### src/rtl/uart_cmd_pkg.sv
// Shared definitions for the UART command sequencer: FSM encoding and defaults.
package uart_cmd_pkg;

  typedef enum logic [1:0] {
    IDLE    = 2'd0,
    WR_DATA = 2'd1,
    WR_REQ  = 2'd2,
    RD_REQ  = 2'd3
  } state_t;

  localparam logic [7:0] CMD_WR_DEF      = 8'h55;
  localparam logic [7:0] CMD_RD_DEF      = 8'hAA;
  localparam int         TIMEOUT_CYC_DEF = 13020;
  localparam int         CNT_W_DEF       = 16;

endpackage

### src/rtl/cmd_timeout_cnt.sv
// Inter-byte timeout counter. Counts cycles since the last clear while enabled.
// tc is asserted in the cycle whose increment would bring the count to
// TIMEOUT_CYC-1, so the caller's registered reaction lands exactly
// TIMEOUT_CYC cycles after the last clear. tc is suppressed by clr, which
// lets a byte arriving on the terminal cycle win over the timeout.
module cmd_timeout_cnt #(
  parameter int TIMEOUT_CYC = 13020,
  parameter int CNT_W       = 16
) (
  input  logic s_clk,
  input  logic s_rst,
  input  logic clr,
  input  logic en,
  output logic tc
);

  localparam logic [CNT_W-1:0] LAST = CNT_W'(TIMEOUT_CYC - 2);

  logic [CNT_W-1:0] cnt;

  // Idle-cycle count; holds at LAST since the owner leaves on tc.
  always_ff @(posedge s_clk) begin
    if (s_rst || clr)
      cnt <= '0;
    else if (en && cnt != LAST)
      cnt <= cnt + CNT_W'(1);
  end

  assign tc = en && !clr && (cnt == LAST);

endmodule

### src/rtl/uart_cmd_ctrl.sv
// Command sequencer: parses uart_rx bytes into write/read frames, streams
// write payload to the SDRAM write FIFO and issues req/ack requests to the
// SDRAM arbiter. Partial write frames are abandoned on inter-byte timeout.
module uart_cmd_ctrl
  import uart_cmd_pkg::*;
#(
  parameter int         WR_LEN      = 4,
  parameter logic [7:0] CMD_WR      = CMD_WR_DEF,
  parameter logic [7:0] CMD_RD      = CMD_RD_DEF,
  parameter int         TIMEOUT_CYC = TIMEOUT_CYC_DEF,
  parameter int         CNT_W       = CNT_W_DEF
) (
  input  logic       s_clk,
  input  logic       s_rst,
  input  logic       po_flag,
  input  logic [7:0] rx_data,
  output logic       wfifo_wr_en,
  output logic [7:0] wfifo_data,
  output logic       wfifo_clr,
  output logic       wr_req,
  input  logic       wr_ack,
  output logic       rd_req,
  input  logic       rd_ack,
  output logic       err_drop,
  output logic       err_timeout,
  output logic       busy
);

  localparam logic [7:0] LEN8 = 8'(WR_LEN);

  state_t     state, state_next;
  logic [7:0] bcnt, bcnt_next, bcnt_inc;
  logic       wfifo_wr_en_d, wfifo_clr_d, wr_req_d, rd_req_d;
  logic       err_drop_d, err_timeout_d;
  logic [7:0] wfifo_data_d;
  logic       to_en, to_clr, to_tc;

  // Timeout only runs inside a write frame; every received byte restarts it,
  // and being outside WR_DATA keeps it cleared so it starts fresh on entry.
  assign to_en  = (state == WR_DATA);
  assign to_clr = !to_en || po_flag;

  cmd_timeout_cnt #(
    .TIMEOUT_CYC(TIMEOUT_CYC),
    .CNT_W      (CNT_W)
  ) u_timeout (
    .s_clk(s_clk),
    .s_rst(s_rst),
    .clr  (to_clr),
    .en   (to_en),
    .tc   (to_tc)
  );

  assign bcnt_inc = bcnt + 8'd1;

  // Next-state and next-output decode; outputs are registered below.
  always_comb begin
    state_next    = state;
    bcnt_next     = bcnt;
    wfifo_wr_en_d = 1'b0;
    wfifo_data_d  = wfifo_data;
    wfifo_clr_d   = 1'b0;
    wr_req_d      = 1'b0;
    rd_req_d      = 1'b0;
    err_drop_d    = 1'b0;
    err_timeout_d = 1'b0;
    case (state)
      IDLE: begin
        if (po_flag) begin
          if (rx_data == CMD_WR) begin
            state_next = WR_DATA;
            bcnt_next  = 8'd0;
          end else if (rx_data == CMD_RD) begin
            state_next = RD_REQ;
            rd_req_d   = 1'b1;
          end else begin
            err_drop_d = 1'b1;
          end
        end
      end
      WR_DATA: begin
        if (po_flag) begin
          wfifo_wr_en_d = 1'b1;
          wfifo_data_d  = rx_data;
          bcnt_next     = (bcnt == LEN8) ? bcnt : bcnt_inc;
          // Request goes out a cycle after the last FIFO write.
          if (bcnt_inc == LEN8)
            state_next = WR_REQ;
        end else if (to_tc) begin
          state_next    = IDLE;
          wfifo_clr_d   = 1'b1;
          err_timeout_d = 1'b1;
        end
      end
      WR_REQ: begin
        // Bytes are not buffered while a request is pending.
        err_drop_d = po_flag;
        // Ack only counts once the request is visible on the port.
        if (wr_req && wr_ack)
          state_next = IDLE;
        else
          wr_req_d = 1'b1;
      end
      RD_REQ: begin
        err_drop_d = po_flag;
        if (rd_req && rd_ack)
          state_next = IDLE;
        else
          rd_req_d = 1'b1;
      end
      default: state_next = IDLE;
    endcase
  end

  // State, byte counter and output registers.
  always_ff @(posedge s_clk) begin
    if (s_rst) begin
      state       <= IDLE;
      bcnt        <= 8'd0;
      wfifo_wr_en <= 1'b0;
      wfifo_data  <= 8'h00;
      wfifo_clr   <= 1'b0;
      wr_req      <= 1'b0;
      rd_req      <= 1'b0;
      err_drop    <= 1'b0;
      err_timeout <= 1'b0;
      busy        <= 1'b0;
    end else begin
      state       <= state_next;
      bcnt        <= bcnt_next;
      wfifo_wr_en <= wfifo_wr_en_d;
      wfifo_data  <= wfifo_data_d;
      wfifo_clr   <= wfifo_clr_d;
      wr_req      <= wr_req_d;
      rd_req      <= rd_req_d;
      err_drop    <= err_drop_d;
      err_timeout <= err_timeout_d;
      busy        <= (state_next != IDLE);
    end
  end

endmodule

### config.mk
export PLATFORM = ihp-sg13g2
export DESIGN_NAME = uart_cmd_ctrl
export DESIGN_NICKNAME = d
export VERILOG_FILES = /design/src/rtl/uart_cmd_pkg.sv /design/src/rtl/cmd_timeout_cnt.sv /design/src/rtl/uart_cmd_ctrl.sv
export SDC_FILE = /design/constraint.sdc
export NUM_CORES = 1
export LEC_CHECK = 0
export BUFFER_PORTS_ARGS = -buffer_cell sg13g2_buf_2
export CAP_MARGIN = 20
export CORE_ASPECT_RATIO = 0.9
export CORE_UTILIZATION = 30
export CTS_CLUSTER_SIZE = 7
export DETAILED_ROUTE_END_ITERATION = 6
export PLACE_DENSITY = 0.55
export SLEW_MARGIN = 25
export SYNTH_ARGS = -nofsm -noshare
export SYNTH_HDL_FRONTEND = slang
export SYNTH_SLANG_ARGS = --single-unit
### constraint.sdc
create_clock -name s_clk -period 3.26 [get_ports s_clk]
set_clock_uncertainty 0.1 [all_clocks]
set_input_delay 0.489 -clock s_clk [delete_from_list [all_inputs] [get_ports s_clk]]
set_output_delay 0.489 -clock s_clk [all_outputs]
set_load 0.01 [all_outputs]
==> flow_summary.yaml, run 1 <==
routing:
  drt_first_pass_iters: 4
  wire_per_inst_um: 20.5
  vias: 1617
  drtIter0Drc: 37
  final_antenna_net_count: 0
  dr_wl_metal4_um: 110
  wl_metal2_mm: 3.28
  viasPerCell: 5.41
  drc_errors: 0
  dr_wl_metal3_mm: 2.75
  routed_wl_mm: 6.13
critical_path:
  critPathMaxFanout: 8
  crit_top_cell: "a21oi_1"
  cp.required_ps: 3260
  critPathSlowestCell: "a21oi_1"
  cpPeakStageDelay_ps: 280
  path_buf_inv: 0
  cp_data_arrival_time_ps: 1480
  endpoint_kind: "flip-flop"
  crit_chain: "nor2b_2 > nand2_1 > a21oi_1 > nand4_1 > a21oi_1"
  worstSetupStartpointType: "flip-flop"
  crit_type: "reg -> reg"
  crit_family: "simple AND/OR/NAND/NOR gates"
power:
  peakVddDrop_v: 0.00149
  power.switching_uw: 123
  intPower_uw: 772
  power_uw: 895
  combinationalPowerShare: 0.024
  pwr-share-clk: 0.235
  power_density_mw_per_mm2: 206
  seqPwrFrac: 0.741
  leakagePower_nw: 485
  sw_frac_of_total: 0.137
clocking:
  cts_tree: "built"
  clk_latency_ps: 220
  cts_sinks: 40
  cts_setup_buffers: 0
  ctsHtreeMaxLevel: 3
  numCtsBuffers: 9
  hold_buffers: 0
  cts_buffer_depth: 2
  clk_pin_slew_ps: 40
  root_buffer: "buf_4"
  ctsResizeCount: 0
global_route:
  antenna_found_initial: 0
  first_global_vias: 1770
  grt_max_degree: 9
  grtUsageTotal: 0.0426
  grt_pass1_wl_mm: 10.4
  grt-ovfl-total: 0
sta:
  slew_headroom: 0.867
  slew_viol_final: 0
  setup_viol_count_final: 0
  min_period_ps: 1480
  timing.fmax_mhz: 674
  final_hold_viol_count: 0
  whs_ps: 199
  drv_fanout: 0
  fin_ws_ps: 1780
  rsz0062_at_grt: "no"
  timing.final.crit_share: 0.455
  fin_tns_setup_ps: 0
  worstMarginPinSlew_ps: 335
finish:
  n_antenna_cell: 0
  drive_gt1_frac: 0.134
  final_cells: 299
  final_nets: 314
  fillerInstances: 776
  regArea_mm2: 0.00196
  multiInputGateArea_mm2: 0.00163
  syn2layout_area_growth_pct: 17.1
yosys:
  ys_seq_area_frac: 0.528
  ys_types: 31
  syn_avg_cell_area_um2: 16.4
  synth_top_area_cell: "dfrbpq_1"
  synth-main-ff-cell: "dfrbpq_1"
  post-synth-top-area-fraction: 0.528
  synth_seq_cells: 40
  synth_area_mm2: 0.00371
  synth.top_cells.by_area: "dfrbpq_1 53%, nand2_1 5.7%, a21oi_1 5.6%"
  ys_warn_count: 1
  postSynthCellCount: 226
placed_design:
  gp_congestion: 0.454
  dp_hpwl_mm: 4.74
  port_buffers: 27
  place_inst: 290
  pre_cts_ws_ps: 1620
die:
  start_util: 0.312
  die_x_um: 152
  num_rows: 27
  io_pins: 28
  core_area_mm2: 0.0119
  dieArea_mm2: 0.0214
  num_tap_cells: 0
  die_height_um: 141
run:
  max-cap-violations: 0
outcome:
  status: "finished clean"
min_path:
  worst_hold_path_type: "reg -> reg"
metrics by stage:
stage	cell area (um2)	utilization
floorplan	3990	-
global placement	4210	0.354
detailed placement	4210	0.354
CTS	4350	0.365
global route	4350	0.365
finish	4350	0.365
cells in the mapped netlist (4+ instances only):
cell type	n
a21oi_1	23
a221oi_1	5
and2_1	5
buf_1	8
dfrbpq_1	40
inv_1	6
nand2_1	29
nand2b_1	10
nand3_1	8
nand4_1	7
nor2_1	25
nor2b_1	9
nor3_1	7
nor4_1	6
o21ai_1	4
xnor2_1	4
xor2_1	10
kinds of logic (layout without fill, tap and decap cells):
logic type / Yosys count / in the layout / synth area share
buffers and inverters: 16 / 50 / 0.0308
xor gates and xnor gates: 14 / 14 / 0.0548
AOI/OAI and AO/OA: 33 / 33 / 0.0890
and+or+nand+nor: 122 / 122 / 0.295
DFF: 40 / 40 / 0.528
other: 1 / 40 / 0.00196
per-layer routing:
metal,track usage,vias up,share of wire
Metal3,0.0686,18,0.45
Metal4,0,0,0.018
Metal1,-,909,-
Metal2,0.107,690,0.53
Metal5,0,-,0
flip-flops by register name, summed over array words and instances (netlist names):
name / flops
u_timeout.cnt: 16
bcnt: 8
wfifo_data: 8
state: 2
busy: 1
err_drop: 1
err_timeout: 1
rd_req: 1
wfifo_wr_en: 1
wr_req: 1
area by class of cell:
type / count / share of cell area
Multi-Input combinational cell: 169 / 0.375
Sequential cell: 40 / 0.451
Tie cell: 40 / 0.0668
Inverter: 6 / 0.00752
Clock buffer: 9 / 0.0301
Timing Repair Buffer: 35 / 0.0697
worst min-delay path, cell delays in order (launching register included):
cell and delay (ps):
dfrbpq_1 180, nand2_1 30, a21oi_1 50
path summary, 6_finish.rpt:
path	startpoint	to	slack, ps	cells past startpoint
max reg2reg	state[0]$_SDFF_PP0_	bcnt[5]$_SDFFE_PP0P_	1780	5
max	state[0]$_SDFF_PP0_	bcnt[5]$_SDFFE_PP0P_	1780	5
min reg2reg	wfifo_data[2]$_SDFFE_PP0P_	wfifo_data[2]$_SDFFE_PP0P_	200	2
min	wfifo_data[2]$_SDFFE_PP0P_	wfifo_data[2]$_SDFFE_PP0P_	200	2
power by group through the flow:
| stage | clock [mW] | sequential [mW] | combinational [mW] |
|---|---|---|---|
| finish | 0.210 | 0.664 | 0.0213 |
| global route | 0.240 | 0.662 | 0.0249 |
| CTS | 0.220 | 0.663 | 0.0211 |
| detailed placement | 0 | 0.672 | 0.0211 |
| global placement | 0 | 0.672 | 0.0208 |
| floorplan | 0 | 0.672 | 0.0114 |
cells in the final DEF (no fill, tap or decap), types with 5 or more instances in the layout:
master and count:
buf_2 27, nor2b_1 9, nor2_1 25, nor4_1 6, nand3_1 8, and2_1 5, nand2_1 29, nand4_1 7
tiehi 40, buf_1 8, a21oi_1 23, nor3_1 7, dfrbpq_1 40, buf_4 9, nand2b_1 10, inv_1 6
xor2_1 10, a221oi_1 5
Power figures use the tool's default switching activity.
==> run 2, diff against run 1 <==
--- a/config.mk
+++ b/config.mk
@@ -5,13 +5,14 @@
 export SDC_FILE = /design/constraint.sdc
 export NUM_CORES = 1
 export LEC_CHECK = 0
+export ABC_AREA = 1
 export BUFFER_PORTS_ARGS = -buffer_cell sg13g2_buf_2
 export CAP_MARGIN = 20
 export CORE_ASPECT_RATIO = 0.9
 export CORE_UTILIZATION = 30
 export CTS_CLUSTER_SIZE = 7
 export DETAILED_ROUTE_END_ITERATION = 6
-export PLACE_DENSITY = 0.55
+export PLACE_DENSITY = 0.57
 export SLEW_MARGIN = 25
 export SYNTH_ARGS = -nofsm -noshare
 export SYNTH_HDL_FRONTEND = slang
==> constraint.sdc (replaced) <==
create_clock -name s_clk -period 1.31 [get_ports s_clk]
set_clock_uncertainty 0.1 [all_clocks]
set_input_delay 0.1965 -clock s_clk [delete_from_list [all_inputs] [get_ports s_clk]]
set_output_delay 0.1965 -clock s_clk [all_outputs]
set_load 0.01 [all_outputs]
==> flow_summary.yaml, run 2 <==
clocking:
  clk_latency_ps: 230
  numCtsBuffers: 9
  root_buffer: "buf_4"
  ctsHtreeMaxLevel: 3
  cts_tree: "built"
  clk_pin_slew_ps: 40
  cts_buffer_depth: 2
  cts_sinks: 40
placed_design:
  dp_hpwl_mm: 5.09
  gp_congestion: 0.455
  pre_cts_ws_ps: -61.0
  place_area_mm2: 0.00447
  port_buffers: 27
  place_inst: 350
sta:
  final_hold_viol_count: 0
  timing.fmax_mhz: 753
  rsz0062_at_grt: "yes"
  fin_tns_setup_ps: -38.6
  min_period_ps: 1330
  slew_headroom: 0.912
  worstMarginPinSlew_ps: 221
  drv_fanout: 0
  fin_ws_ps: -18.3
  setup_viol_count_final: 3
  timing.final.crit_share: 1.01
  slew_viol_final: 0
run:
  max-cap-violations: 0
routing:
  routed_wl_mm: 6.57
  viasPerCell: 4.84
  drtIter0Drc: 112
  dr_wl_metal4_um: 76
  final_antenna_net_count: 0
  wire_per_inst_um: 17.4
  drc_errors: 0
  vias: 1825
  wl_metal2_mm: 3.82
  dr_wl_metal3_mm: 2.67
  drt_first_pass_iters: 4
critical_path:
  worstSetupStartpointType: "flip-flop"
  critPathMaxFanout: 2
  crit_type: "reg -> reg"
  cp_data_arrival_time_ps: 1320
  cp.required_ps: 1300
  endpoint_kind: "flip-flop"
  worst-r2r-setup-slack_ps: -20
die:
  die_height_um: 140
  io_pins: 28
  num_tap_cells: 0
  core_area_mm2: 0.0119
  die_x_um: 151
  dieArea_mm2: 0.0212
  start_util: 0.309
  num_rows: 27
min_path:
  worst_hold_path_type: "in -> reg"
outcome:
  violations: "negative setup slack"
  status: "finished, violations left"
global_route:
  antenna_found_initial: 0
  grt_pass1_wl_mm: 10.7
  grtUsageTotal: 0.0438
  first_global_vias: 1911
  grt-ovfl-total: 0
  grt_max_degree: 9
power:
  seqPwrFrac: 0.738
  intPower_mw: 1.93
  pwr-share-clk: 0.233
  power_density_mw_per_mm2: 463
  power_mw: 2.24
  sw_frac_of_total: 0.140
  leakagePower_nw: 451
  peakVddDrop_v: 0.00560
  power.switching_uw: 314
  combinationalPowerShare: 0.029
yosys:
  ys_types: 24
  post-synth-top-area-fraction: 0.535
  synth.top_cells.by_area: "dfrbpq_1 53%, nor2_1 7.1%, nand2_1 6.5%"
  synth.most_common_cell: "inv_1"
  ys_warn_count: 1
  synth_top_area_cell: "dfrbpq_1"
  syn_avg_cell_area_um2: 14.6
  synth.top_cells.by_count: "43 x inv_1, 40 x dfrbpq_1, 36 x nor2_1"
  synth_seq_cells: 40
  synth_area_mm2: 0.00366
  postSynthCellCount: 251
  synth-main-ff-cell: "dfrbpq_1"
  ys_seq_area_frac: 0.535
finish:
  layout_common_cells: "50 x buf_1, 41 x inv_1, 40 x tiehi"
  largest_register_ffs: 16
  layout_commonest_cell: "buf_1"
  fin_area_mm2: 0.00484
  top_regs: "u_timeout.cnt (16), bcnt (8), wfifo_data (8)"
  n_antenna_cell: 0
  syn2layout_area_growth_pct: 32.2
  drive_gt1_frac: 0.225
  final_cells: 377
  final_nets: 392
  regMostFlops: "u_timeout.cnt"
[run 2: area by class of cell]
type / instances / area [um2]
inverter: 46 / 267
fill: 768 / 7010
clock buffer: 9 / 131
multi-input combinational: 159 / 1480
timing repair buffer: 83 / 702
sequential: 40 / 1970
tie: 40 / 290
[run 2: worst paths after layout]
check	endpoint	cells after the start	start
worst max-delay path	err_timeout$_SDFF_PP0_	14	u_timeout.cnt[3]$_SDFFE_PP0P_
worst min-delay path	err_drop$_SDFF_PP0_	3	po_flag
worst max register to register	err_timeout$_SDFF_PP0_	14	u_timeout.cnt[3]$_SDFFE_PP0P_
worst min register to register	u_timeout.cnt[7]$_SDFFE_PP0P_	2	u_timeout.cnt[7]$_SDFFE_PP0P_
[run 2: power groups by stage]
stage | registers, mW | logic [mW] | clock network (mW)
after global placement | 1.68 | 0.0610 | 0
after CTS | 1.65 | 0.0619 | 0.552
after detailed placement | 1.68 | 0.0616 | 0
after global routing | 1.65 | 0.0743 | 0.593
after floorplan | 1.68 | 0.0330 | 0
final | 1.66 | 0.0650 | 0.522
[run 2: through the flow]
stage | hold WS (ps) | util
2_1_floorplan | 182 | -
3_3_place_gp | 199 | 0.377
3_5_place_dp | 199 | 0.377
4_1_cts | 41.3 | 0.397
5_1_grt | 38.0 | 0.409
6_report | 51.8 | 0.409
[run 2: cell families after synthesis]
family / share of synthesized area
flip-flops: 0.535
AO/OA/AOI/OAI: 0.0886
buffers and inverters: 0.0797
AND/OR/NAND/NOR: 0.291
other: 0.00198
XOR/XNOR: 0.00396
[run 2: worst max-delay path: stages (launching register included)]
cell and delay, ps:
dfrbpq_1 190, nand2_2 70, buf_1 80, nor2_2 50
nand2_2 60, buf_1 70, buf_1 60, buf_1 60
buf_1 60, buf_1 60, buf_1 60, buf_1 60
buf_1 60, buf_1 60, nor3_1 90
[run 2: routing by layer]
metal	track usage	up-vias	share of wire
Metal5	0	-	0
Metal4	0	0	0.012
Metal3	0.0674	12	0.41
Metal1	-	1043	-
Metal2	0.114	770	0.58
[run 2: repair_timing]
item	CTS	global route
setup buffers	13	5
resized for setup	4	28
endpoints found under the setup margin	3	30
pin swaps	12	17
hold buffers	0	0
endpoints found under the hold margin	0	0
==> run 3, diff against run 2 <==
--- a/config.mk
+++ b/config.mk
@@ -8,11 +8,13 @@
 export ABC_AREA = 1
 export BUFFER_PORTS_ARGS = -buffer_cell sg13g2_buf_2
 export CAP_MARGIN = 20
+export CELL_PAD_IN_SITES_DETAIL_PLACEMENT = 0
+export CELL_PAD_IN_SITES_GLOBAL_PLACEMENT = 1
 export CORE_ASPECT_RATIO = 0.9
-export CORE_UTILIZATION = 30
+export CORE_UTILIZATION = 40
 export CTS_CLUSTER_SIZE = 7
 export DETAILED_ROUTE_END_ITERATION = 6
-export PLACE_DENSITY = 0.57
+export PLACE_DENSITY_LB_ADDON = 0.05
 export SLEW_MARGIN = 25
 export SYNTH_ARGS = -nofsm -noshare
 export SYNTH_HDL_FRONTEND = slang
==> flow_summary.yaml, run 3 (synthesis gave the netlist of run 2 again) <==
power:
  power_mw: 2.25
  seqPwrFrac: 0.737
  sw_frac_of_total: 0.141
  intPower_mw: 1.93
  pwr-share-clk: 0.233
  power.switching_uw: 316
  leakagePower_nw: 249
  combinationalPowerShare: 0.029
  power_density_mw_per_mm2: 457
  peakVddDrop_v: 0.00372
placed_design:
  dp_hpwl_mm: 5.07
  port_buffers: 27
  pre_cts_ws_ps: -69.4
  gp_congestion: 0.446
  place_inst: 356
outcome:
  status: "finished, violations left"
  violations: "negative setup slack"
finish:
  multiInputGateArea_mm2: 0.00153
  regMostFlops: "u_timeout.cnt"
  largest_register_ffs: 16
  final_cells: 381
  top_regs: "u_timeout.cnt (16), bcnt (8), wfifo_data (8)"
  n_antenna_cell: 0
  layout_commonest_cell: "buf_1"
  final_nets: 396
  regArea_mm2: 0.00197
  drive_gt1_frac: 0.262
  fillerInstances: 535
  layout_common_cells: "53 x buf_1, 40 x tiehi, 36 x inv_1"
  syn2layout_area_growth_pct: 34.0
global_route:
  antenna_found_initial: 0
  grtUsageTotal: 0.0550
  grt-ovfl-total: 0
  grt_pass1_wl_mm: 10.3
  first_global_vias: 1909
  grt_max_degree: 9
sta:
  timing.final.crit_share: 1.10
  setup_viol_count_final: 5
  slew_headroom: 0.907
  timing.fmax_mhz: 696
  min_period_ps: 1440
  slew_viol_final: 0
  fin_tns_setup_ps: -396
  drv_fanout: 0
  fin_ws_ps: -127
  worstMarginPinSlew_ps: 233
  whs_ps: 48.3
  rsz0062_at_grt: "yes"
  final_hold_viol_count: 0
critical_path:
  worstSetupStartpointType: "flip-flop"
  critPathMaxFanout: 5
  worst-r2r-setup-slack_ps: -130
  r2r-start: "u_timeout.cnt[3]$_SDFFE_PP0P_"
  cp_data_arrival_time_ps: 1460
  cp.required_ps: 1330
  worstRegToRegCells: 11
  crit_path_start: "u_timeout.cnt[3]$_SDFFE_PP0P_"
  crit_type: "reg -> reg"
  worstReg2RegEnd: "u_timeout.cnt[14]$_SDFFE_PP0P_"
  endpoint_kind: "flip-flop"
routing:
  final_antenna_net_count: 0
  wire_per_inst_um: 17.6
  drtIter0Drc: 72
  drc_errors: 0
  vias: 1862
  routed_wl_mm: 6.72
  viasPerCell: 4.89
  drt_first_pass_iters: 4
clocking:
  cts_sinks: 40
  root_buffer: "buf_4"
  numCtsBuffers: 9
  clk_pin_slew_ps: 40
  clk_latency_ps: 230
  cts_buffer_depth: 2
  ctsHtreeMaxLevel: 3
  cts_tree: "built"
  hold_buffers: 0
die:
  num_rows: 23
  core_area_mm2: 0.00872
  dieArea_mm2: 0.0171
  io_pins: 28
  start_util: 0.420
  die_x_um: 136
  num_tap_cells: 0
  die_height_um: 126
min_path:
  holdCritStartpoint: "rx_data[3]"
  min_to: "wfifo_data[3]$_SDFFE_PP0P_"
  hold_depth: 3
  worst_hold_path_type: "in -> reg"
run:
  max-cap-violations: 0
-- run 3: layout make-up --
class,count,area share
timing repair buffer,87,0.145
clock buffer,9,0.0266
multi-input combinational,159,0.313
sequential,40,0.401
tie,40,0.0591
inverter,46,0.0547
-- run 3: how the worst max path moves through the flow --
stage                                                 to  slack [ps]
after floorplan           u_timeout.cnt[15]$_SDFFE_PP0P_           2
after global placement    u_timeout.cnt[15]$_SDFFE_PP0P_         -40
after detailed placement  u_timeout.cnt[15]$_SDFFE_PP0P_         -70
after CTS                 u_timeout.cnt[15]$_SDFFE_PP0P_         -50
after global routing      u_timeout.cnt[14]$_SDFFE_PP0P_        -240
final                     u_timeout.cnt[14]$_SDFFE_PP0P_        -130
-- run 3: metal layers --
| metal | GRT usage | wire length, um | up-vias |
|---|---|---|---|
| Metal3 | 0.0956 | 3060 | 15 |
| Metal5 | 0 | 24 | - |
| Metal4 | 0 | 45 | 2 |
| Metal1 | - | - | 1053 |
| Metal2 | 0.127 | 3590 | 792 |
-- run 3: repair_timing --
| item | 4_1_cts | 5_1_grt |
|---|---|---|
| pin swaps | 3 | 17 |
| gates resized for setup | 3 | 44 |
| setup buffers | 5 | 14 |
| endpoints found under the hold margin | 0 | 0 |
| setup endpoints to repair | 6 | 31 |
-- run 3: metrics by stage --
step | cell area [um2] | util
floorplan | 3950 | -
global placement | 4480 | 0.514
detailed placement | 4480 | 0.514
CTS | 4660 | 0.535
global route | 4910 | 0.563
finish | 4910 | 0.563
-- run 3: power by group through the flow --
stage          combinational, mW  sequential [mW]  clock [mW]
4_1_cts                   0.0631             1.65       0.539
3_3_place_gp              0.0625             1.68           0
6_report                  0.0657             1.66       0.524
5_1_grt                   0.0752             1.65       0.590
2_1_floorplan             0.0330             1.68           0
3_5_place_dp              0.0630             1.68           0
-- run 3: critical path, stage by stage (launching register included) --
cell      delay, ps
dfrbpq_2        190
nand2_2          60
nor3_2          120
nand2_2          60
nor3_2           90
nand4_1         130
buf_2           120
nor3_2          150
nand3_1         140
buf_1           100
nand2_1          30
nor2_1           30
